Note: the PDK is modified. The flow below ran on IHP SG13G2 with a modified .lib file, in which the cells' delays, pin capacitances and power were randomly rescaled. The results are therefore not those of the original IHP SG13G2. The other PDK files (.lef, .gds, wire RC) are unchanged.

--- src/rtl/atm_ledger_server_pkg.sv ---
// Shared types for the ATM ledger server: request/status codes, FSM states, request record
// and the default account-ID table (ID 10*(i+1) at index i).
package atm_ledger_server_pkg;
  localparam int ACC_IDX_W = 4;

  typedef enum logic [1:0] {
    OP_BALANCE  = 2'd0,
    OP_WITHDRAW = 2'd1,
    OP_DEPOSIT  = 2'd2,
    OP_TRANSFER = 2'd3
  } op_e;

  typedef enum logic [2:0] {
    ST_OK           = 3'd0,
    ST_ERR_ID       = 3'd1,
    ST_ERR_BALANCE  = 3'd2,
    ST_ERR_DEST     = 3'd3,
    ST_ERR_OVERFLOW = 3'd4
  } status_e;

  typedef enum logic [1:0] {
    S_IDLE    = 2'd0,
    S_LOOKUP  = 2'd1,
    S_EXECUTE = 2'd2,
    S_RESPOND = 2'd3
  } state_e;

  typedef struct packed {
    op_e        op;
    logic [7:0] id;
    logic [7:0] dest_id;
    logic [7:0] amount;
  } req_t;

  // Index 0 sits in the least significant byte.
  localparam logic [79:0] DEFAULT_ID_TABLE = {
    8'd100, 8'd90, 8'd80, 8'd70, 8'd60, 8'd50, 8'd40, 8'd30, 8'd20, 8'd10
  };
endpackage

--- src/rtl/atm_ledger_server_search.sv ---
// Ledger search unit: scans the read-only account-ID table one index per cycle, matching source
// and destination IDs in parallel; lowest matching index wins. o_done is high on the final compare edge.
module atm_ledger_server_search
  import atm_ledger_server_pkg::*;
#(
  parameter int                          NUM_ACCOUNTS = 10,
  parameter logic [8*NUM_ACCOUNTS-1:0]   ID_TABLE     = DEFAULT_ID_TABLE
) (
  input  logic                 i_clk,
  input  logic                 i_reset,
  input  logic                 i_start,
  input  logic [7:0]           i_id,
  input  logic [7:0]           i_dest_id,
  output logic                 o_found,
  output logic [ACC_IDX_W-1:0] o_idx,
  output logic                 o_dest_found,
  output logic [ACC_IDX_W-1:0] o_dest_idx,
  output logic                 o_done
);
  logic [7:0]           w_rom [NUM_ACCOUNTS];
  logic                 r_busy;
  logic [ACC_IDX_W-1:0] r_cnt;
  logic                 r_found;
  logic [ACC_IDX_W-1:0] r_idx;
  logic                 r_dest_found;
  logic [ACC_IDX_W-1:0] r_dest_idx;
  logic                 w_last;

  for (genvar g = 0; g < NUM_ACCOUNTS; g++) begin : g_rom
    assign w_rom[g] = ID_TABLE[g*8 +: 8];
  end

  assign w_last = r_busy && (r_cnt == ACC_IDX_W'(NUM_ACCOUNTS - 1));

  always_ff @(posedge i_clk) begin
    if (i_reset) begin
      r_busy       <= 1'b0;
      r_cnt        <= '0;
      r_found      <= 1'b0;
      r_idx        <= '0;
      r_dest_found <= 1'b0;
      r_dest_idx   <= '0;
    end else if (i_start) begin
      r_busy       <= 1'b1;
      r_cnt        <= '0;
      r_found      <= 1'b0;
      r_idx        <= '0;
      r_dest_found <= 1'b0;
      r_dest_idx   <= '0;
    end else if (r_busy) begin
      // Earlier hits are never overwritten, so the lowest index sticks.
      if (!r_found && (w_rom[r_cnt] == i_id)) begin
        r_found <= 1'b1;
        r_idx   <= r_cnt;
      end
      if (!r_dest_found && (w_rom[r_cnt] == i_dest_id)) begin
        r_dest_found <= 1'b1;
        r_dest_idx   <= r_cnt;
      end
      r_cnt  <= r_cnt + 1'b1;
      r_busy <= !w_last;
    end
  end

  assign o_found      = r_found;
  assign o_idx        = r_idx;
  assign o_dest_found = r_dest_found;
  assign o_dest_idx   = r_dest_idx;
  assign o_done       = w_last;
endmodule

--- src/rtl/atm_ledger_server.sv ---
// Bank-side ledger: owns all account balances and executes BALANCE/WITHDRAW/DEPOSIT/TRANSFER.
// Response arrives N+1 edges after acceptance and is held until consumed.
module atm_ledger_server
  import atm_ledger_server_pkg::*;
#(
  parameter int                        NUM_ACCOUNTS = 10,
  parameter logic [7:0]                INIT_BALANCE = 8'd100,
  parameter logic [8*NUM_ACCOUNTS-1:0] ID_TABLE     = DEFAULT_ID_TABLE
) (
  input  logic       i_clk,
  input  logic       i_reset,
  input  logic       i_req_valid,
  output logic       o_req_ready,
  input  logic [1:0] i_req_op,
  input  logic [7:0] i_req_id,
  input  logic [7:0] i_req_dest_id,
  input  logic [7:0] i_req_amount,
  output logic       o_resp_valid,
  input  logic       i_resp_ready,
  output logic [2:0] o_resp_status,
  output logic [7:0] o_resp_balance
);
  state_e               r_state;
  req_t                 r_req;
  logic                 r_req_ready;
  logic                 r_resp_valid;
  logic [2:0]           r_resp_status;
  logic [7:0]           r_resp_balance;
  logic [7:0]           r_bal [NUM_ACCOUNTS];

  logic                 w_start;
  logic                 w_found, w_dest_found, w_done;
  logic [ACC_IDX_W-1:0] w_src_idx, w_dst_idx;
  logic [7:0]           w_src_bal, w_dst_bal, w_src_new, w_dst_new, w_resp_bal;
  logic [8:0]           w_sum_src, w_sum_dst;
  logic                 w_wr_src, w_wr_dst;
  status_e              w_status;

  assign w_start = (r_state == S_IDLE) && i_req_valid && r_req_ready;

  atm_ledger_server_search #(
    .NUM_ACCOUNTS (NUM_ACCOUNTS),
    .ID_TABLE     (ID_TABLE)
  ) u_search (
    .i_clk        (i_clk),
    .i_reset      (i_reset),
    .i_start      (w_start),
    .i_id         (r_req.id),
    .i_dest_id    (r_req.dest_id),
    .o_found      (w_found),
    .o_idx        (w_src_idx),
    .o_dest_found (w_dest_found),
    .o_dest_idx   (w_dst_idx),
    .o_done       (w_done)
  );

  assign w_src_bal = r_bal[w_src_idx];
  assign w_dst_bal = r_bal[w_dst_idx];
  assign w_sum_src = {1'b0, w_src_bal} + {1'b0, r_req.amount};
  assign w_sum_dst = {1'b0, w_dst_bal} + {1'b0, r_req.amount};

  // Error checks are ordered: id, dest, balance, overflow.
  always_comb begin
    w_status  = ST_OK;
    w_wr_src  = 1'b0;
    w_wr_dst  = 1'b0;
    w_src_new = w_src_bal;
    w_dst_new = w_dst_bal;
    if (!w_found) begin
      w_status = ST_ERR_ID;
    end else begin
      case (r_req.op)
        OP_WITHDRAW: begin
          if (r_req.amount > w_src_bal) w_status = ST_ERR_BALANCE;
          else begin
            w_src_new = w_src_bal - r_req.amount;
            w_wr_src  = 1'b1;
          end
        end
        OP_DEPOSIT: begin
          if (w_sum_src[8]) w_status = ST_ERR_OVERFLOW;
          else begin
            w_src_new = w_sum_src[7:0];
            w_wr_src  = 1'b1;
          end
        end
        OP_TRANSFER: begin
          if (!w_dest_found || (w_dst_idx == w_src_idx)) w_status = ST_ERR_DEST;
          else if (r_req.amount > w_src_bal)             w_status = ST_ERR_BALANCE;
          else if (w_sum_dst[8])                         w_status = ST_ERR_OVERFLOW;
          else begin
            w_src_new = w_src_bal - r_req.amount;
            w_dst_new = w_sum_dst[7:0];
            w_wr_src  = 1'b1;
            w_wr_dst  = 1'b1;
          end
        end
        default: ;
      endcase
    end
    w_resp_bal = w_found ? w_src_new : 8'd0;
  end

  always_ff @(posedge i_clk) begin
    if (i_reset) begin
      r_state        <= S_IDLE;
      r_req          <= '0;
      r_req_ready    <= 1'b1;
      r_resp_valid   <= 1'b0;
      r_resp_status  <= 3'd0;
      r_resp_balance <= 8'd0;
      for (int i = 0; i < NUM_ACCOUNTS; i++) r_bal[i] <= INIT_BALANCE;
    end else begin
      case (r_state)
        S_IDLE: begin
          if (w_start) begin
            r_req       <= '{op: op_e'(i_req_op), id: i_req_id,
                             dest_id: i_req_dest_id, amount: i_req_amount};
            r_req_ready <= 1'b0;
            r_state     <= S_LOOKUP;
          end
        end
        S_LOOKUP: if (w_done) r_state <= S_EXECUTE;
        S_EXECUTE: begin
          if (w_wr_src) r_bal[w_src_idx] <= w_src_new;
          if (w_wr_dst) r_bal[w_dst_idx] <= w_dst_new;
          r_resp_status  <= w_status;
          r_resp_balance <= w_resp_bal;
          r_resp_valid   <= 1'b1;
          r_state        <= S_RESPOND;
        end
        S_RESPOND: begin
          if (i_resp_ready) begin
            r_resp_valid <= 1'b0;
            r_req_ready  <= 1'b1;
            r_state      <= S_IDLE;
          end
        end
        default: r_state <= S_IDLE;
      endcase
    end
  end

  assign o_req_ready    = r_req_ready;
  assign o_resp_valid   = r_resp_valid;
  assign o_resp_status  = r_resp_status;
  assign o_resp_balance = r_resp_balance;
endmodule
--- config.mk ---
export PLATFORM = ihp-sg13g2
export DESIGN_NAME = atm_ledger_server
export DESIGN_NICKNAME = d
export VERILOG_FILES = /design/src/rtl/atm_ledger_server_pkg.sv /design/src/rtl/atm_ledger_server_search.sv /design/src/rtl/atm_ledger_server.sv
export SDC_FILE = /design/constraint.sdc
export NUM_CORES = 1
export LEC_CHECK = 0
export BUFFER_PORTS_ARGS = -buffer_cell sg13g2_buf_2
export CORE_MARGIN = 18
export CORE_UTILIZATION = 39
export DETAILED_ROUTE_END_ITERATION = 12
export HOLD_SLACK_MARGIN = 0.15
export LIB_FILES = /design/modified/sg13g2_stdcell_typ_1p20V_25C.lib
export PLACE_DENSITY = 0.58
export SYNTH_ARGS = -nofsm -noshare
export SYNTH_HDL_FRONTEND = slang
export SYNTH_SLANG_ARGS = --single-unit
--- constraint.sdc ---
create_clock -name i_clk -period 3.5 [get_ports i_clk]
set_input_delay 0.175 -clock i_clk [delete_from_list [all_inputs] [get_ports i_clk]]
set_output_delay 0.175 -clock i_clk [all_outputs]
set_load 0.005 [all_outputs]
--- ihp-sg13g2_excerpts/config.mk ---
# Some lines of ihp-sg13g2/config.mk
# The design's config.mk overrides what is set with ?=.
export DONT_USE_CELLS += \
sg13g2_lgcp_1 \
sg13g2_sighold \
sg13g2_slgcp_1 \
sg13g2_dfrbp_2
export IO_PLACER_V ?= Metal2
export IO_PLACER_H ?= Metal3
export MIN_ROUTING_LAYER    ?= Metal2
export MAX_ROUTING_LAYER    ?= Metal5
--- ihp-sg13g2_excerpts/tech.lef ---
# Some lines of ihp-sg13g2/lef/sg13g2_tech.lef
LAYER Metal2
  TYPE ROUTING ;
  DIRECTION VERTICAL ;
  PITCH 0.48 ;
  WIDTH 0.20 ;
END Metal2
LAYER Metal3
  TYPE ROUTING ;
  DIRECTION HORIZONTAL ;
  PITCH 0.42 ;
  WIDTH 0.20 ;
END Metal3
LAYER Metal4
  TYPE ROUTING ;
  DIRECTION VERTICAL ;
  PITCH 0.48 ;
  WIDTH 0.20 ;
END Metal4
LAYER Metal5
  TYPE ROUTING ;
  DIRECTION HORIZONTAL ;
  PITCH 0.42 ;
  WIDTH 0.20 ;
END Metal5
# Some lines of ihp-sg13g2/lef/sg13g2_stdcell.lef
SITE CoreSite
  CLASS CORE ;
  SIZE 0.48 BY 3.78 ;
END CoreSite
--- ihp-sg13g2_excerpts/setRC.tcl ---
# Some lines of ihp-sg13g2/setRC.tcl
# Resistance in kohm and capacitance in pF, per um of wire. Final timing uses extracted values instead.
set_layer_rc -layer Metal2 -resistance 2.53519E-03 -capacitance 1.69121E-04
set_layer_rc -layer Metal3 -resistance 1.54329E-03 -capacitance 1.82832E-04
set_layer_rc -layer Metal4 -resistance 6.31424E-04 -capacitance 1.66454E-04
set_layer_rc -layer Metal5 -resistance 6.84051E-04 -capacitance 8.57431E-05
set_wire_rc -signal -resistance 2.07259E-03 -capacitance 1.73072E-04
set_wire_rc -clock -resistance 2.48603E-03 -capacitance 1.44812E-04
--- ihp-sg13g2_excerpts/modified/cells.lib ---
/* modified .lib (not the original values) */
/* Excerpt of the modified library that the flow read. Cells: for some kinds of gate, the type with
   the most instances after synthesis of run 1. It also covers part of the worst setup path after
   synthesis of run 1. Some of that path's arcs have their delay table, with only the index points
   near the path's slews and loads. Where several tables fit an arc's edges, the slowest sets its
   delay; tables that set no delay on this path are left out. The other tables are samples, cut to
   their first index points. Other cells, attributes and tables are omitted. */
/* /design/modified/sg13g2_stdcell_typ_1p20V_25C.lib (modified) */
library (sg13g2_stdcell_typ_1p20V_25C) {
  delay_model : table_lookup;
  capacitive_load_unit (1,pf);
  leakage_power_unit : "1pW";
  time_unit : "1ns";
  voltage_unit : "1V";
  nom_voltage : 1.2;
  power_lut_template (POWER_7x7ds1) {
    variable_1 : input_transition_time;
    variable_2 : total_output_net_capacitance;
  }
  lu_table_template (TIMING_DELAY_7x7ds1) {
    variable_1 : input_net_transition;
    variable_2 : total_output_net_capacitance;
  }
  power_lut_template (passive_POWER_7x1ds1) {
    variable_1 : input_transition_time;
  }
  cell (sg13g2_a221oi_1) {
    area : 14.5152;
    pin (Y) {
      direction : "output";
      function : "!((A1*A2)+(B1*B2)+C1)";
      max_capacitance : 0.3;
      timing () {
        related_pin : "B2";
        timing_sense : negative_unate;
        timing_type : combinational;
        when : "(A1 * !A2 * B1 * !C1)";
        cell_fall (TIMING_DELAY_7x7ds1) {
          index_1 ("0.0186, 0.0966, 0.174");
          index_2 ("0.001, 0.0234");
          values ( \
            "0.059864, 0.173468", \
            "0.0960082, 0.218544", \
            "0.12051, 0.257671" \
          );
        }
      }
    }
    pin (A1) {
      direction : "input";
      capacitance : 0.0025809;
    }
    pin (A2) {
      direction : "input";
      capacitance : 0.00261215;
    }
    pin (B1) {
      direction : "input";
      capacitance : 0.00254434;
    }
    pin (B2) {
      direction : "input";
      capacitance : 0.00262791;
    }
    pin (C1) {
      direction : "input";
      capacitance : 0.00248463;
    }
  }
  cell (sg13g2_a22oi_1) {
    area : 10.8486;
    cell_leakage_power : 65.2665;
    pin (Y) {
      direction : "output";
      function : "!((A1*A2)+(B1*B2))";
      max_capacitance : 0.3;
    }
    pin (A1) {
      direction : "input";
      capacitance : 0.00270014;
    }
    pin (A2) {
      direction : "input";
      capacitance : 0.00269325;
    }
    pin (B1) {
      direction : "input";
      capacitance : 0.00264295;
    }
    pin (B2) {
      direction : "input";
      capacitance : 0.00262339;
    }
  }
  cell (sg13g2_and2_1) {
    area : 9.072;
    cell_leakage_power : 63.3006;
    pin (X) {
      direction : "output";
      function : "(A*B)";
      max_capacitance : 0.3;
      timing () {
        related_pin : "A";
        timing_sense : positive_unate;
        timing_type : combinational;
        cell_rise (TIMING_DELAY_7x7ds1) {
          index_1 ("0.0186, 0.0966, 0.174");
          index_2 ("0.001, 0.0234");
          values ( \
            "0.0583418, 0.118872", \
            "0.0866687, 0.148056", \
            "0.105258, 0.167372" \
          );
        }
      }
    }
    pin (A) {
      direction : "input";
      capacitance : 0.00233916;
    }
    pin (B) {
      direction : "input";
      capacitance : 0.00233323;
    }
  }
  cell (sg13g2_buf_1) {
    area : 7.2576;
    cell_leakage_power : 75.0156;
    pin (X) {
      direction : "output";
      function : "A";
      max_capacitance : 0.3;
    }
    pin (A) {
      direction : "input";
      capacitance : 0.00183335;
    }
  }
  cell (sg13g2_buf_4) {
    area : 14.5152;
    pin (X) {
      direction : "output";
      function : "A";
      max_capacitance : 1.2;
      timing () {
        related_pin : "A";
        timing_sense : positive_unate;
        timing_type : combinational;
        cell_rise (TIMING_DELAY_7x7ds1) {
          index_1 ("0.0966, 0.174, 0.3294");
          index_2 ("0.001, 0.0936");
          values ( \
            "0.133949, 0.225331", \
            "0.169062, 0.263387", \
            "0.221359, 0.32207" \
          );
        }
      }
    }
    pin (A) {
      direction : "input";
      capacitance : 0.00299874;
    }
  }
  cell (sg13g2_dfrbpq_1) {
    area : 48.9888;
    cell_leakage_power : 270.573;
    pin (Q) {
      direction : "output";
      function : "IQ";
      max_capacitance : 0.3;
      timing () {
        related_pin : "CLK";
        timing_sense : non_unate;
        timing_type : rising_edge;
        cell_rise (TIMING_DELAY_7x7ds1) {
          index_1 ("0.0186, 0.0966");
          index_2 ("0.001, 0.0234");
          values ( \
            "0.134428, 0.190538", \
            "0.166739, 0.223344" \
          );
        }
      }
    }
    pin (CLK) {
      direction : "input";
      capacitance : 0.00321283;
      internal_power () {
        rise_power (passive_POWER_7x1ds1) {
          index_1 ("0.0186, 0.0966");
          values ( \
            "0.0110468, 0.0106605" \
          );
        }
      }
    }
    pin (D) {
      direction : "input";
      capacitance : 0.00164676;
    }
    pin (RESET_B) {
      direction : "input";
      capacitance : 0.00590053;
    }
    ff (IQ,IQN) {
      clear : "RESET_B'";
      clocked_on : "CLK";
      next_state : "D";
    }
  }
  cell (sg13g2_inv_1) {
    area : 5.4432;
    cell_leakage_power : 30.8716;
    pin (Y) {
      direction : "output";
      function : "!(A)";
      max_capacitance : 0.3;
    }
    pin (A) {
      direction : "input";
      capacitance : 0.00223661;
    }
  }
  cell (sg13g2_inv_2) {
    area : 7.2576;
    pin (Y) {
      direction : "output";
      function : "!(A)";
      max_capacitance : 0.6;
      timing () {
        related_pin : "A";
        timing_sense : negative_unate;
        timing_type : combinational;
        cell_fall (TIMING_DELAY_7x7ds1) {
          index_1 ("0.0186, 0.0966");
          index_2 ("0.001, 0.0468, 0.078");
          values ( \
            "0.0259542, 0.1075, 0.159234", \
            "0.0513272, 0.175874, 0.23256" \
          );
        }
      }
    }
    pin (A) {
      direction : "input";
      capacitance : 0.00442641;
    }
  }
  cell (sg13g2_mux4_1) {
    area : 38.1024;
    cell_leakage_power : 334.782;
    pin (X) {
      direction : "output";
      function : "(A0*(!S0*!S1))+(A1*(S0*!S1))+(A2*(!S0*S1))+(A3*(S0*S1))";
      max_capacitance : 0.3;
      timing () {
        related_pin : "S0";
        timing_sense : negative_unate;
        timing_type : combinational;
        when : "(A2 * !A3 * S1)";
        cell_fall (TIMING_DELAY_7x7ds1) {
          index_1 ("0.0186, 0.0966, 0.174");
          index_2 ("0.001, 0.0234, 0.039");
          values ( \
            "0.303943, 0.430215, 0.492968", \
            "0.365708, 0.49176, 0.554681", \
            "0.405109, 0.531024, 0.593262" \
          );
        }
      }
      internal_power () {
        related_pin : "S1";
        rise_power (POWER_7x7ds1) {
          index_1 ("0.0186, 0.0966, 0.174");
          index_2 ("0.001, 0.0234");
          values ( \
            "0.00409006, 0.00425462", \
            "0.00425143, 0.00445075", \
            "0.004401, 0.00455176" \
          );
        }
      }
    }
    pin (A0) {
      direction : "input";
      capacitance : 0.00297717;
    }
    pin (A1) {
      direction : "input";
      capacitance : 0.00295292;
    }
    pin (A2) {
      direction : "input";
      capacitance : 0.00297572;
    }
    pin (A3) {
      direction : "input";
      capacitance : 0.00304181;
    }
    pin (S0) {
      direction : "input";
      capacitance : 0.00882619;
    }
    pin (S1) {
      direction : "input";
      capacitance : 0.00536931;
    }
  }
  cell (sg13g2_nand2_1) {
    area : 7.2576;
    cell_leakage_power : 45.4975;
    pin (Y) {
      direction : "output";
      function : "!(A*B)";
      max_capacitance : 0.3;
      timing () {
        related_pin : "A";
        timing_sense : negative_unate;
        timing_type : combinational;
        cell_rise (TIMING_DELAY_7x7ds1) {
          index_1 ("0.0186, 0.0966, 0.174");
          index_2 ("0.001, 0.0234, 0.039");
          values ( \
            "0.0247626, 0.0946777, 0.141805", \
            "0.0476391, 0.141169, 0.189977", \
            "0.0590554, 0.178006, 0.232643" \
          );
        }
      }
    }
    pin (A) {
      direction : "input";
      capacitance : 0.00300137;
    }
    pin (B) {
      direction : "input";
      capacitance : 0.00309724;
    }
  }
  cell (sg13g2_nor2_1) {
    area : 7.2576;
    cell_leakage_power : 53.071;
    pin (Y) {
      direction : "output";
      function : "!(A+B)";
      max_capacitance : 0.3;
    }
    pin (A) {
      direction : "input";
      capacitance : 0.00288865;
    }
    pin (B) {
      direction : "input";
      capacitance : 0.00277311;
    }
  }
  cell (sg13g2_nor2b_1) {
    area : 9.072;
    pin (Y) {
      direction : "output";
      function : "!(A+!B_N)";
      max_capacitance : 0.3;
      timing () {
        related_pin : "A";
        timing_sense : negative_unate;
        timing_type : combinational;
        cell_fall (TIMING_DELAY_7x7ds1) {
          index_1 ("0.0186, 0.0966");
          index_2 ("0.001, 0.0234, 0.039");
          values ( \
            "0.0196784, 0.0663413, 0.0973899", \
            "0.0387713, 0.107809, 0.141555" \
          );
        }
      }
    }
    pin (A) {
      direction : "input";
      capacitance : 0.00277731;
    }
    pin (B_N) {
      direction : "input";
      capacitance : 0.00215263;
    }
  }
  cell (sg13g2_o21ai_1) {
    area : 9.072;
    cell_leakage_power : 54.4552;
    pin (Y) {
      direction : "output";
      function : "!((A1+A2)*B1)";
      max_capacitance : 0.3;
      timing () {
        related_pin : "A1";
        timing_sense : negative_unate;
        timing_type : combinational;
        cell_rise (TIMING_DELAY_7x7ds1) {
          index_1 ("0.0186, 0.0966, 0.174");
          index_2 ("0.001, 0.0234");
          values ( \
            "0.090236, 0.301896", \
            "0.12872, 0.345643", \
            "0.153743, 0.383083" \
          );
        }
      }
      internal_power () {
        related_pin : "B1";
        rise_power (POWER_7x7ds1) {
          index_1 ("0.0186, 0.0966");
          index_2 ("0.001, 0.0234");
          values ( \
            "0.00153626, 0.00200214", \
            "0.00139714, 0.00178803" \
          );
        }
      }
    }
    pin (A1) {
      direction : "input";
      capacitance : 0.00354013;
    }
    pin (A2) {
      direction : "input";
      capacitance : 0.00350763;
    }
    pin (B1) {
      direction : "input";
      capacitance : 0.00337011;
    }
  }
  cell (sg13g2_or2_1) {
    area : 9.072;
    cell_leakage_power : 54.0006;
    pin (X) {
      direction : "output";
      function : "(A+B)";
      max_capacitance : 0.3;
      timing () {
        related_pin : "A";
        timing_sense : positive_unate;
        timing_type : combinational;
        cell_rise (TIMING_DELAY_7x7ds1) {
          index_1 ("0.0186, 0.0966");
          index_2 ("0.001, 0.0234, 0.039");
          values ( \
            "0.076095, 0.16516, 0.223795", \
            "0.126266, 0.216038, 0.274744" \
          );
        }
      }
    }
    pin (A) {
      direction : "input";
      capacitance : 0.00264156;
    }
    pin (B) {
      direction : "input";
      capacitance : 0.00245792;
    }
  }
  cell (sg13g2_tiehi) {
    area : 7.2576;
    cell_leakage_power : 34.8397;
    pin (L_HI) {
      direction : "output";
      function : "1";
    }
  }
  cell (sg13g2_xnor2_1) {
    area : 14.5152;
    cell_leakage_power : 93.4882;
    pin (Y) {
      direction : "output";
      function : "!(A^B)";
      max_capacitance : 0.3;
      timing () {
        related_pin : "A";
        timing_sense : non_unate;
        timing_type : combinational;
        cell_rise (TIMING_DELAY_7x7ds1) {
          index_1 ("0.0186, 0.0966");
          index_2 ("0.001, 0.0234");
          values ( \
            "0.0718029, 0.246068", \
            "0.108158, 0.28853" \
          );
        }
      }
    }
    pin (A) {
      direction : "input";
      capacitance : 0.00624019;
    }
    pin (B) {
      direction : "input";
      capacitance : 0.00564802;
    }
  }
}
# results with the modified .lib
Yosys cells after proc, flatten, opt, wreduce, memory -nomap -nowiden
Memories as Yosys holds them, arrays and structs flattened. A register that Yosys moved wholly into a read port is not among the register bits.
Cells that the tools add are included.
{ "word_totals": {"regBits": 56, "ram_bits": 80, "mem_bits_ro": 128, "inputBits": 30, "elab_cells": 120, "memories": 2} }
{ "classes": {"addsub": 4, "n_lt_le_gt_ge": 2, "n_eq_ne": 13, "muxes": 62, "bitwise": 1, "n_reduce_logical": 21} }
{ "memory_table": {"columns": ["memory", "words", "word_bits", "rd", "rd_ports_with_merged_regs", "write_ports", "line", "source"], "rows": [
  ["(no name shown)", 16, 8, 1, 0, 0, "atm_ledger_server_search.sv:52", "if (!r_found && (w_rom[r_cnt] == i_id)) begin"],
  ["r_bal", 10, 8, 2, 2, 10, "atm_ledger_server.sv:29", "logic [7:0] r_bal [NUM_ACCOUNTS];"]
]} }
{ "ops": {"columns": ["operator", "count"], "rows": [
  ["$mux 8", 16],
  ["$mux 1", 25],
  ["$mux 4", 6],
  ["$pmux 8 s3", 1],
  ["$add 8x8->9", 2],
  ["$eq 8x8->1", 2],
  ["$reduce_or 8->1", 2],
  ["$mux 3", 5],
  ["$pmux 3 s3", 1],
  ["$eq 2x2->1 const B", 4],
  ["$gt 8x8->1", 1],
  ["$mux 2", 4],
  ["$pmux 2 s4", 1],
  ["$reduce_and 2->1", 4],
  ["$sub 8x8->8", 1],
  ["$reduce_and 3->1", 2],
  ["$ge 5x5->1 const B", 1],
  ["$logic_and 1x1->1", 5],
  ["$not 4->5", 1],
  ["$add 4x1->4 const B", 1],
  ["$eq 2x1->1 const B", 2],
  ["$eq 4x4->1", 1],
  ["$eq 4x4->1 const B", 1],
  ["$ne 2x1->1 const B", 2],
  ["other kinds (8)", 12]
]} }

Logic depth before layout (Yosys ltp)
Gate-level depths: netlist of run 1.
{ "logic_depth": {"depth_word": 12, "depth_mapped": 20, "depth_no_buf": 12} }

Cells and area by module
From an unflattened synthesis of run 1, not the netlist that was laid out.
{ "unflattened": {"cells_unflattened": 1434, "hier_area_um2": 23462.8} }
{ "modules_own_cells": {"columns": ["module", "n_inst", "cells_per_inst", "area_per_inst_um2"], "rows": [
  ["atm_ledger_server", 1, 1296, 21390.9],
  ["atm_ledger_server_search", 1, 138, 2071.9]
]} }

Least setup slack after synthesis of run 1
OpenSTA, ideal clock, no wires.
{ "synth_path": {"path_kind": "flip-flop to flip-flop", "startpoint": "register (tool-made name)", "endpoint": "memory r_bal[9][0]", "t_arrival_ns": 2.847, "required_ns": 3.379, "path_slack_ns": 0.532, "stages_incl_launch_ff": 20, "n_path_buf": 8, "synth_period_minus_slack_ns": 2.968, "path_cell_list": "dfrbpq_1 -> buf_16 -> buf_16 -> buf_8 -> mux4_1 -> mux2_1 -> mux2_1 -> buf_1 -> a221oi_1 -> a221oi_1 -> nor4_1 -> buf_2 -> nor2b_1 -> a221oi_1 -> buf_4 -> buf_8 -> and2_1 -> inv_2 -> buf_2 -> o21ai_1"} }
{ "synth_lines": {"columns": ["item", "line"], "rows": [
  ["end, declared", "atm_ledger_server.sv:29"]
]} }

The excerpt's cells in the synthesized netlist of run 1
{ "synth_cells_by_type": {"columns": ["cell", "count", "area_um2"], "rows": [
  ["dfrbpq_1", 192, 9405.8],
  ["o21ai_1", 148, 1342.7],
  ["nand2_1", 139, 1008.8],
  ["a22oi_1", 110, 1193.3],
  ["buf_1", 79, 573.4],
  ["mux4_1", 64, 2438.6],
  ["nor2_1", 63, 457.2],
  ["a221oi_1", 55, 798.3],
  ["and2_1", 51, 462.7],
  ["nor2b_1", 43, 390.1],
  ["inv_1", 34, 185.1],
  ["xnor2_1", 31, 450.0],
  ["or2_1", 19, 172.4],
  ["buf_4", 16, 232.2],
  ["inv_2", 4, 29.0],
  ["tiehi", 1, 7.3],
  ["other types (24)", 354, 4358.2],
  ["all cells", 1403, 23505.0]
]} }

Cell delays on the worst setup path before layout of run 1
OpenSTA, ideal clock, no wires.
{ "synth_path_start": {"path_kind": "flip-flop to flip-flop", "launch_clk_at_ns": 0.0000} }
{ "synth_path_arcs": {"columns": ["cell", "arc", "edges", "in_slew_ns", "output_load_pF", "arc_delay_ns", "out_arrival_ns"], "rows": [
  ["dfrbpq_1", "CLK->Q", "rise->rise", 0.0000, 0.0140, 0.1593, 0.1593],
  ["buf_16", "A->X", "rise->rise", 0.0578, 0.0565, 0.1023, 0.2616],
  ["buf_16", "A->X", "rise->rise", 0.0352, 0.0881, 0.0968, 0.3584],
  ["buf_8", "A->X", "rise->rise", 0.0432, 0.0848, 0.1199, 0.4783],
  ["mux4_1", "S0->X", "rise->fall", 0.0663, 0.0030, 0.3532, 0.8315],
  ["mux2_1", "A1->X", "fall->fall", 0.0603, 0.0030, 0.1885, 1.0199],
  ["mux2_1", "A1->X", "fall->fall", 0.0566, 0.0018, 0.1796, 1.1995],
  ["buf_1", "A->X", "fall->fall", 0.0511, 0.0188, 0.1317, 1.3313],
  ["a221oi_1", "B1->Y", "fall->rise", 0.0795, 0.0027, 0.1578, 1.4891],
  ["a221oi_1", "B2->Y", "rise->fall", 0.1330, 0.0086, 0.1516, 1.6407],
  ["nor4_1", "B->Y", "fall->rise", 0.1229, 0.0022, 0.1401, 1.7808],
  ["buf_2", "A->X", "rise->rise", 0.0948, 0.0286, 0.1613, 1.9421],
  ["nor2b_1", "A->Y", "rise->fall", 0.0837, 0.0077, 0.0552, 1.9973],
  ["a221oi_1", "B2->Y", "fall->rise", 0.0388, 0.0031, 0.1606, 2.1578],
  ["buf_4", "A->X", "rise->rise", 0.1315, 0.0266, 0.1754, 2.3333],
  ["buf_8", "A->X", "rise->rise", 0.0569, 0.0264, 0.1005, 2.4338],
  ["and2_1", "A->X", "rise->rise", 0.0337, 0.0072, 0.0807, 2.5145],
  ["inv_2", "A->Y", "rise->fall", 0.0398, 0.0159, 0.0631, 2.5776],
  ["buf_2", "A->X", "fall->fall", 0.0501, 0.0344, 0.1440, 2.7216],
  ["o21ai_1", "A1->Y", "fall->rise", 0.0768, 0.0016, 0.1251, 2.8466]
]} }
{ "synth_path_end": {"t_arrival_ns": 2.8466, "required_ns": 3.3785, "path_slack_ns": 0.5319} }

# results with the modified .lib
==> results of run 1 <==
[power groups by stage]
stage / Clock [uW] / Combinational (uW) / Sequential, uW
2_1_floorplan: 0 / 180 / 2980
3_3_place_gp: 0 / 267 / 3000
3_5_place_dp: 0 / 270 / 3000
4_1_cts: 1980 / 301 / 2960
5_1_grt: 2080 / 390 / 2960
6_report: 1960 / 356 / 2960
[state kept, by name, summed over array words and instances (netlist names), named ones only]
name	flops
u_search.o_found	1
o_resp_valid	1
u_search.o_dest_idx	4
u_search.r_busy	1
u_search.o_dest_found	1
u_search.r_cnt	4
o_req_ready	1
u_search.o_idx	4
r_req	26
r_state	2
o_resp_balance	8
o_resp_status	3
r_bal	128
[cells in the final DEF (no fill, tap or decap), drive strengths merged, types with 25 or more instances in the layout]
master       count
nand2          145
buf            541
a221oi          55
nor2b           44
nor2            63
dlygate4sd3     31
nand3           25
and2            51
inv             39
xnor2           31
a21oi           67
nor4            28
dfrbpq         192
o21ai          148
tiehi          192
mux4            64
a22oi          110
mux2            49
nor3            38
nand2b          33
[critical path, cell delays in order, from the launching register on]
cell      delay (ns)
dfrbpq_2        0.23
buf_8           0.13
buf_16          0.09
buf_8           0.09
mux4_1          0.38
mux2_1          0.29
mux2_2          0.33
xnor2_1         0.17
buf_1           0.15
or2_1           0.12
nor4_2          0.06
nor4_2          0.18
nor2b_1         0.07
a221oi_1        0.19
buf_2           0.18
buf_1           0.13
buf_1           0.12
buf_8           0.11
buf_1           0.08
and2_1          0.11
inv_4           0.06
buf_2           0.14
o21ai_1         0.14
[metal layers]
metal / GRT usage / part of all wire / vias up
Metal1: - / - / 6405
Metal2: 0.249 / 0.47 / 6090
Metal5: 0 / 0.0022 / -
Metal3: 0.187 / 0.47 / 520
Metal4: 0.00421 / 0.056 / 20
[repair_timing]
| action | in CTS | in global routing |
|---|---|---|
| hold buffers | 31 | 0 |
| resized for setup | 33 | 175 |
| setup endpoints to repair | 134 | 136 |
| setup buffers | 29 | 47 |
| pin swaps | 15 | 108 |
| endpoints found under the hold margin | 32 | 0 |
[worst min path at each step]
stage          depth (start not counted)              start           endpoint  slack, ns
5_1_grt                                6        i_req_valid         r_state[0]       0.24
4_1_cts                                6        i_req_valid         r_state[0]       0.21
3_5_place_dp                           2  o_resp_balance[3]  o_resp_balance[3]       0.27
6_report                               6        i_req_valid         r_state[0]       0.26
2_1_floorplan                          2        r_bal[5][0]        r_bal[5][0]       0.25
3_3_place_gp                           2  o_resp_balance[5]  o_resp_balance[5]       0.27
[through the flow]
stage | instances | setup slack [ns] | util | cell area, um^2
global route | 2023 | -0.334 | 0.516 | 30600
global placement | 1876 | -0.314 | 0.452 | 26800
CTS | 1985 | 0.00344 | 0.493 | 29200
detailed placement | 1876 | -0.316 | 0.452 | 26800
floorplan | 1594 | 0.532 | - | 24900
finish | 2023 | -0.197 | 0.516 | 30600
[cells by family (layout without fill, tap and decap cells)]
group,Yosys count,after routing,share of synthesized area
AO/OA/AOI/OAI,395,395,0.177
XOR/XNOR,42,42,0.0259
buffers and inverters,182,611,0.0732
flip-flops,192,192,0.400
multiplexers,113,113,0.142
other,1,192,0.000309
AND/OR/NAND/NOR,478,478,0.182
[layout make-up]
cell class              count  share of cell area
multi-input cells        1028               0.411
repair buffers            523               0.180
inverters                  39             0.00764
clock buffers              49              0.0491
tie cells                 192              0.0455
flip-flops and latches    192               0.307
==> metrics.txt, run 1 <==
Via density=6.44; drt total wl=66,900 um; Post-Syn Area=23,500 um^2; Pleak=1.19 uW; DR DRC count=0; clock period minus final worst setup slack=3.70 ns; Yosys top cell by area=dfrbpq_1; final setup margin=-0.197 ns; Tot Pwr=5280 uW; Worst Setup EP=r_bal[0][0]; most instantiated cells after synthesis=dfrbpq_1, o21ai_1, nand2_1, a22oi_1, buf_1; first-pass GRT wire length=97,900 um; status=finished with violations; R2R Path End=r_bal[0][0]; Slew HR=0.802; kind of critical path=reg -> reg; setup TNS=-8.22 ns; Psw=932 uW; Tcrit/Tclk final=1.06; Die ar.=79,300 um^2; combinational share of power=0.067; Routed Metal4 length=3730 um; Starting Density=0.396; Metal3 wire len=31,700 um; Crit. End Element=flip-flop; first-pass detailed-route iteration total=5; Startpoint Class=flip-flop; max-cap viol count=0; pins over their fanout limit=1; R2R Setup Slk=-0.20 ns; final hold violations=0; vias in the first global route=13,000; core area=59,300 um^2; initial antenna violation count=0; Worst-Skew Late Latency=0.44 ns; clk sink count=192; largest net degree at the start of global routing=17; Clock transition at path regs=0.04 ns; failing checks=fanout limit, setup timing; Mean Syn Cell Area=16.8 um^2; type of the worst min-delay path=in -> reg; switch share=0.177; post-synthesis sequential area ratio=0.400; DRT Metal2 WL=31,300 um; GRT Overall Usage=0.109; IO buf count=42; Clock Skews=0.0108 ns; Sequential Area=9410 um^2; top fanout value on the critical path=6; P_int=4350 uW; cells on worst reg2reg path=22; Area contributors post-synth=dfrbpq_1, mux4_1, o21ai_1; Power per Cell Area=172 nW/um^2; RSZ-0062 raised after global routing=yes; maximum VDD drop=2610 uV; GRT Residual Overflow=0; synthesis-stage register bit count=192; Routed Antenna Nets=0; drt initial violations=1,049; Cells after Synth=1,403; Hold Slack=0.257 ns; top-count cell post-synth=dfrbpq_1; multi-input logic area=12,600 um^2; Max clock buf depth=3; CP arrival=4.00 ns; vias post-DR=13,000; final setup violation count=115; Worst Path Required=3.81 ns; YS warnings=1; Tightest Pin Transition=0.498 ns; Pins Over Slew Limit=0; GPL Wtd Cong=0.529; FILL cells=3,368; area share of the largest cell type after synthesis=0.400; Clk pwr share=0.371; maximum level of the CTS H-tree=5; layout cell share with drive strength beyond 1=0.178; site row count=64; sequential share of power=0.561; Antenna diodes=0; Tap Cells=0; Synth Flop Type=dfrbpq_1; synthesis-to-layout area growth=30.3%; root buffer cell=buf_8; dpl hpwl=52,500 um; WL/cell=33.1 um; library cells used by synthesis=40; layout net count=2,055; Top Ports=43; Die W=282 um; fmax=270 MHz; total CTS buffers=49; TritonCTS clock tree=built; Die Ht=282 um
No activity file was read; power rests on OpenSTA's default activity.
==> run 2: changes to the inputs <==
- BUFFER_PORTS_ARGS: -buffer_cell sg13g2_buf_2 -> -buffer_cell sg13g2_buf_1
# results with the modified .lib
==> metrics.txt, run 2 (same netlist as run 1, synthesis figures left out) <==
status=finished with violations; failing checks=fanout limit, setup timing; Worst Path Required=3.80 ns (about the same); combinational share of power=0.063 (-0.004); GRT Overall Usage=0.106 (-0.00220); Tcrit/Tclk final=1.05 (-0.00911); total CTS buffers=49 (unchanged); largest net degree at the start of global routing=17 (unchanged); Metal3 wire len=30,800 um (-2.7%); Worst-Skew Late Latency=0.44 ns (about the same); synthesis-to-layout area growth=27.2%; dpl cells=1,857 (-1.0%); Tap Cells=0 (unchanged); Max clock buf depth=3 (unchanged); post-place instance area=26,600 um^2 (-0.70%); root buffer cell=buf_8; Die Ht=282 um (unchanged); dpl ws=-0.304 ns (+0.0121 ns); HP Start=i_reset; Psw=940 uW (+0.87%); Bufs and invs on worst path=8 (-3); cell count of the worst hold path=4 (-2); Startpoint Class=flip-flop; R2R Path End=r_bal[7][4]; most common cell after layout, fill and taps aside=buf_1; CP top delay family=buffers and inverters; dpl hpwl=52,300 um (-0.39%); GRT Residual Overflow=0 (unchanged); Final Non-Filler Cells=1,987 (-1.8%); maximum VDD drop=5740 uV (+120%); max reg flops=128 (unchanged); layout cell share with drive strength beyond 1=0.153 (-0.0245); Die ar.=79,300 um^2 (unchanged); WL/cell=33.1 um (+0.17%); pins over their fanout limit=1 (unchanged); vias post-DR=13,000 (-0.48%); Routed Antenna Nets=0 (unchanged); top fanout value on the critical path=7 (+1); initial antenna violation count=0 (unchanged); DR DRC count=0 (unchanged); CP arrival=3.97 ns (-0.03 ns); Die W=282 um (unchanged); Hold Slack=0.207 ns (-0.0501 ns); site row count=64 (unchanged); Most flops, register=r_bal; final hold violations=0 (unchanged); GR Layer Usage Metal3=0.180 (-0.00655); drt initial violations=975 (-7.1%); Tot Pwr=5270 uW (-0.28%); final setup margin=-0.166 ns (+0.0319 ns); vias in the first global route=12,900 (-0.84%); Worst path most repeated cell=buf_2; layout net count=2,019 (-1.8%); Crit. End Element=flip-flop; first-pass detailed-route iteration total=5 (unchanged); Pins Over Slew Limit=0 (unchanged); final setup violation count=123 (+7.0%); Starting Density=0.396 (unchanged); max-cap viol count=0 (unchanged); Tightest Pin Transition=0.617 ns (+0.119 ns); type of the worst min-delay path=in -> reg; Routed Metal4 length=3980 um (+6.7%); global-route layer with the greatest usage=Metal2; Top Ports=43 (unchanged); fmax=273 MHz (+0.87%); Power per Cell Area=176 nW/um^2 (+2.1%); P_int=4320 uW (-0.52%); cells on worst reg2reg path=20 (-9.1%); clock period minus final worst setup slack=3.67 ns (-0.0319 ns); grt Metal2 use=0.247 (-0.00227); Clock transition at path regs=0.04 ns (about the same); core area=59,300 um^2 (unchanged); CP Cell Sequence=buf_8 -> mux4_1 -> mux2_2 -> mux2_2 -> buf_2 -> nand2_1 -> buf_2 -> nand2_1 -> a221oi_1 -> buf_2 -> nor3_2 -> nor3_2 -> a221oi_1 -> buf_2 -> buf_2 -> a221oi_1 -> buf_2 -> buf_8 -> a22oi_1 -> o21ai_1; first-pass GRT wire length=96,100 um (-1.8%); Antenna diodes=0 (unchanged); Via density=6.53 (+1.3%); Pleak=1.21 uW (+1.6%); slowest cell delay on critical path=0.37 ns (about the same); Worst Hold Endpoint=o_resp_balance[4]; R2R Setup Slk=-0.17 ns (+0.03 ns); switch share=0.179 (+0.00203); TritonCTS clock tree=built; Slew HR=0.754 (-0.0476); IO buf count=42 (unchanged); maximum level of the CTS H-tree=5 (unchanged); drt total wl=65,800 um (-1.6%); most frequent cells in the layout=buf_1, tiehi, dfrbpq_1; slowest CP cell=mux4_1; Clk pwr share=0.375 (+0.004); GPL Wtd Cong=0.571 (+8.1%); RSZ-0062 raised after global routing=yes; final instance area=29,900 um^2 (-2.4%); GR Util Metal4=0.00486 (+0.000648); DRT Metal2 WL=31,000 um (-1.1%); sequential share of power=0.563 (+0.002); kind of critical path=reg -> reg; Clock Skews=0.0137 ns (+0.00282 ns); clk sink count=192 (unchanged)
run 2: tightest hold or removal path: cells and delay by family:
family | cells | cell delay [ns]
and+or+nand+nor | 3 | 0.22
buffers and inverters | 1 | 0.22
run 2: per-layer routing:
| layer | vias to the layer above | part of all wire |
|---|---|---|
| Metal4 | 4 | 0.060 |
| Metal3 | 553 | 0.47 |
| Metal5 | - | 0.00029 |
| Metal1 | 6327 | - |
| Metal2 | 6088 | 0.47 |
run 2: worst max-delay path by stage:
| stage | from | endpoint | slack [ns] | depth (start not counted) |
|---|---|---|---|---|
| after detailed placement | flip-flop | r_bal[7][4] | -0.30 | 17 |
| after global placement | flip-flop | r_bal[7][4] | -0.29 | 17 |
| final | flip-flop | r_bal[7][4] | -0.17 | 20 |
| after floorplan | flip-flop | r_bal[9][0] | 0.53 | 19 |
| after CTS | flip-flop | r_bal[11][6] | 0.004 | 17 |
| after global routing | flip-flop | r_bal[6][1] | -0.30 | 17 |
run 2: power by group through the flow:
stage | Combinational (uW) | Sequential (uW) | Clock [uW]
after CTS | 290 | 2960 | 1990
after global routing | 362 | 2960 | 2090
after floorplan | 180 | 2980 | 0
after detailed placement | 267 | 3000 | 0
after global placement | 267 | 3000 | 0
final | 329 | 2960 | 1970
run 2: per-stage QoR:
step	TNS [ns]	utilization
after global routing	-28.03	0.504
after floorplan	0	-
after global placement	-9.92	0.449
final	-10.58	0.504
after detailed placement	-10.98	0.449
after CTS	0	0.486
run 2: layout make-up:
type	count	area [um^2]
Multi-Input combinational cell	1028	12500
Fill cell	3387	29400
Sequential cell	192	9410
Clock buffer	49	1500
Timing Repair Buffer	487	4860
Inverter	39	227
Tie cell	192	1390
run 2: repair_timing:
action / CTS / global route
setup buffers: 13 / 43
pin swaps: 11 / 58
hold buffers: 28 / 0
endpoints found under the hold margin: 30 / 0
resized for setup: 32 / 125
setup endpoints to repair: 129 / 136
==> run 3: changes to the inputs <==
- SKIP_CTS_REPAIR_TIMING: not set -> 1
# results with the modified .lib
==> metrics.txt, run 3 (same netlist as run 1, synthesis figures left out) <==
status=finished with violations; failing checks=fanout limit, setup timing; Tot Pwr=5250 uW (-0.21%); GRT Overall Usage=0.106 (-0.000703); Sequential Area=9410 um^2 (unchanged); most frequent cells in the layout=buf_1, tiehi, dfrbpq_1; max reg flops=128 (unchanged); multi-input logic area=12,600 um^2 (+0.48%); pins over their fanout limit=1 (unchanged); final hold violations=0 (unchanged); CP Cell Sequence=buf_2 -> mux4_1 -> mux2_2 -> mux2_2 -> buf_1 -> nand2_1 -> nand2_1 -> buf_1 -> a221oi_1 -> buf_2 -> nor3_2 -> nor3_2 -> a221oi_1 -> buf_2 -> buf_1 -> buf_8 -> buf_1 -> a22oi_1 -> buf_2 -> a22oi_1 -> o21ai_1; Crit. End Element=flip-flop; Final Non-Filler Cells=1,968 (-0.96%); vias in the first global route=12,700 (-1.3%); clk sink count=192 (unchanged); Pleak=1.21 uW (-0.11%); RSZ-0062 raised after global routing=yes; most common cell after layout, fill and taps aside=buf_1; Bufs and invs on worst path=9 (+1); Die ar.=79,300 um^2 (unchanged); Max clock buf depth=3 (unchanged); Routed Antenna Nets=0 (unchanged); final setup violation count=10 (-92%); site row count=64 (unchanged); FILL cells=3,392 (+0.15%); type of the worst min-delay path=in -> reg; layout cell share with drive strength beyond 1=0.163 (+0.00961); slowest CP cell=mux4_1; clock period minus final worst setup slack=3.52 ns (-0.144 ns); Pins Over Slew Limit=0 (unchanged); Via density=6.56 (+0.47%); GRT Residual Overflow=0 (unchanged); maximum level of the CTS H-tree=5 (unchanged); GPL Wtd Cong=0.571 (unchanged); initial antenna violation count=0 (unchanged); first-pass detailed-route iteration total=5 (unchanged); first-pass GRT wire length=95,300 um (-0.90%); Power per Cell Area=175 nW/um^2 (-0.36%); drt initial violations=1,042 (+6.9%); drt total wl=65,700 um (-0.15%); total CTS buffers=49 (unchanged); layout net count=2,000 (-0.94%); max-cap viol count=0 (unchanged); Worst-Skew Late Latency=0.45 ns (about the same); Clock transition at path regs=0.04 ns (about the same); IO buf count=42 (unchanged); largest net degree at the start of global routing=17 (unchanged); Clock Skews=0.0151 ns (+0.00147 ns); Worst Path Required=3.82 ns (+0.02 ns); maximum VDD drop=6750 uV (+18%); final setup margin=-0.0216 ns (+0.144 ns); dpl cells=1,857 (unchanged); TritonCTS clock tree=built; post-layout util=0.505 (+0.000764); final instance area=30,000 um^2 (+0.15%); vias post-DR=12,900 (-0.49%); Tightest Pin Transition=0.620 ns (+0.00283 ns); Most flops, register=r_bal; root buffer cell=buf_8; DR DRC count=0 (unchanged); synthesis-to-layout area growth=27.4%; Antenna diodes=0 (unchanged); Tcrit/Tclk final=1.01 (-0.0411); CP arrival=3.84 ns (-0.13 ns); CP top delay family=buffers and inverters; kind of critical path=reg -> reg; HP Start=i_req_valid; Slew HR=0.753 (-0.00113); core area=59,300 um^2 (unchanged); Top Ports=43 (unchanged); Die Ht=282 um (unchanged); post-place instance area=26,600 um^2 (unchanged); fmax=284 MHz (+4.1%); top fanout value on the critical path=8 (+1); dpl hpwl=52,300 um (unchanged); Die W=282 um (unchanged); WL/cell=33.4 um (+0.82%); Hold Slack=0.171 ns (-0.0360 ns); Tap Cells=0 (unchanged); slowest cell delay on critical path=0.35 ns (-0.02 ns); Startpoint Class=flip-flop; Starting Density=0.396 (unchanged)
==> run 3: cell types whose count changed in the layout (fill, tap and decap cells not counted), moves of 5 or more <==
cell | previous run | this run
nand2_1 | 138 | 133
nand2_2 | 7 | 12
buf_8 | 68 | 83
buf_2 | 139 | 131
nor2b_2 | 1 | 6
nor2b_1 | 43 | 38
buf_1 | 263 | 243
==> run 3: power breakdown <==
part / internal, uW / switching (uW)
registers: 2940 / 19.8
logic: 122 / 197
clock network: 1250 / 720
total: 4320 / 936
==> run 3: routing by layer <==
layer	wire length [um]	up-vias	track usage
Metal3	30700	538	0.180
Metal2	30500	6064	0.245
Metal1	-	6293	-
Metal5	104	-	0
Metal4	4380	13	0.00502
==> run 3: cell type report <==
cell class,count,area share
clock buffer,49,0.0502
sequential,192,0.314
tie,192,0.0465
inverter,39,0.00757
multi-input combinational,1028,0.419
timing repair buffer,468,0.162
==> run 3: path summary, 6_finish.rpt <==
check / to / slack, ns / cells after the start
max: r_bal[13][7] / -0.02 / 21
min: o_req_ready / 0.17 / 4
max reg2reg: r_bal[13][7] / -0.02 / 21
min reg2reg: o_resp_balance[0] / 0.27 / 2
==> run 3: worst reg2reg max path, stage by stage (launching register included) <==
cell and delay (ns):
dfrbpq_2 0.23, buf_2 0.14, mux4_1 0.35, mux2_2 0.29
mux2_2 0.31, buf_1 0.14, nand2_1 0.07, nand2_1 0.11
buf_1 0.11, a221oi_1 0.18, buf_2 0.16, nor3_2 0.04
nor3_2 0.14, a221oi_1 0.13, buf_2 0.16, buf_1 0.12
buf_8 0.11, buf_1 0.09, a22oi_1 0.17, buf_2 0.18
a22oi_1 0.09, o21ai_1 0.08
==> run 3: stage by stage <==
| stage | worst slack, ns | TNS, ns |
|---|---|---|
| global placement | -0.288 | -9.92 |
| finish | -0.0216 | -0.120 |
| detailed placement | -0.304 | -10.98 |
| floorplan | 0.532 | 0 |
| CTS | -0.376 | -17.49 |
| global route | -0.220 | -18.00 |
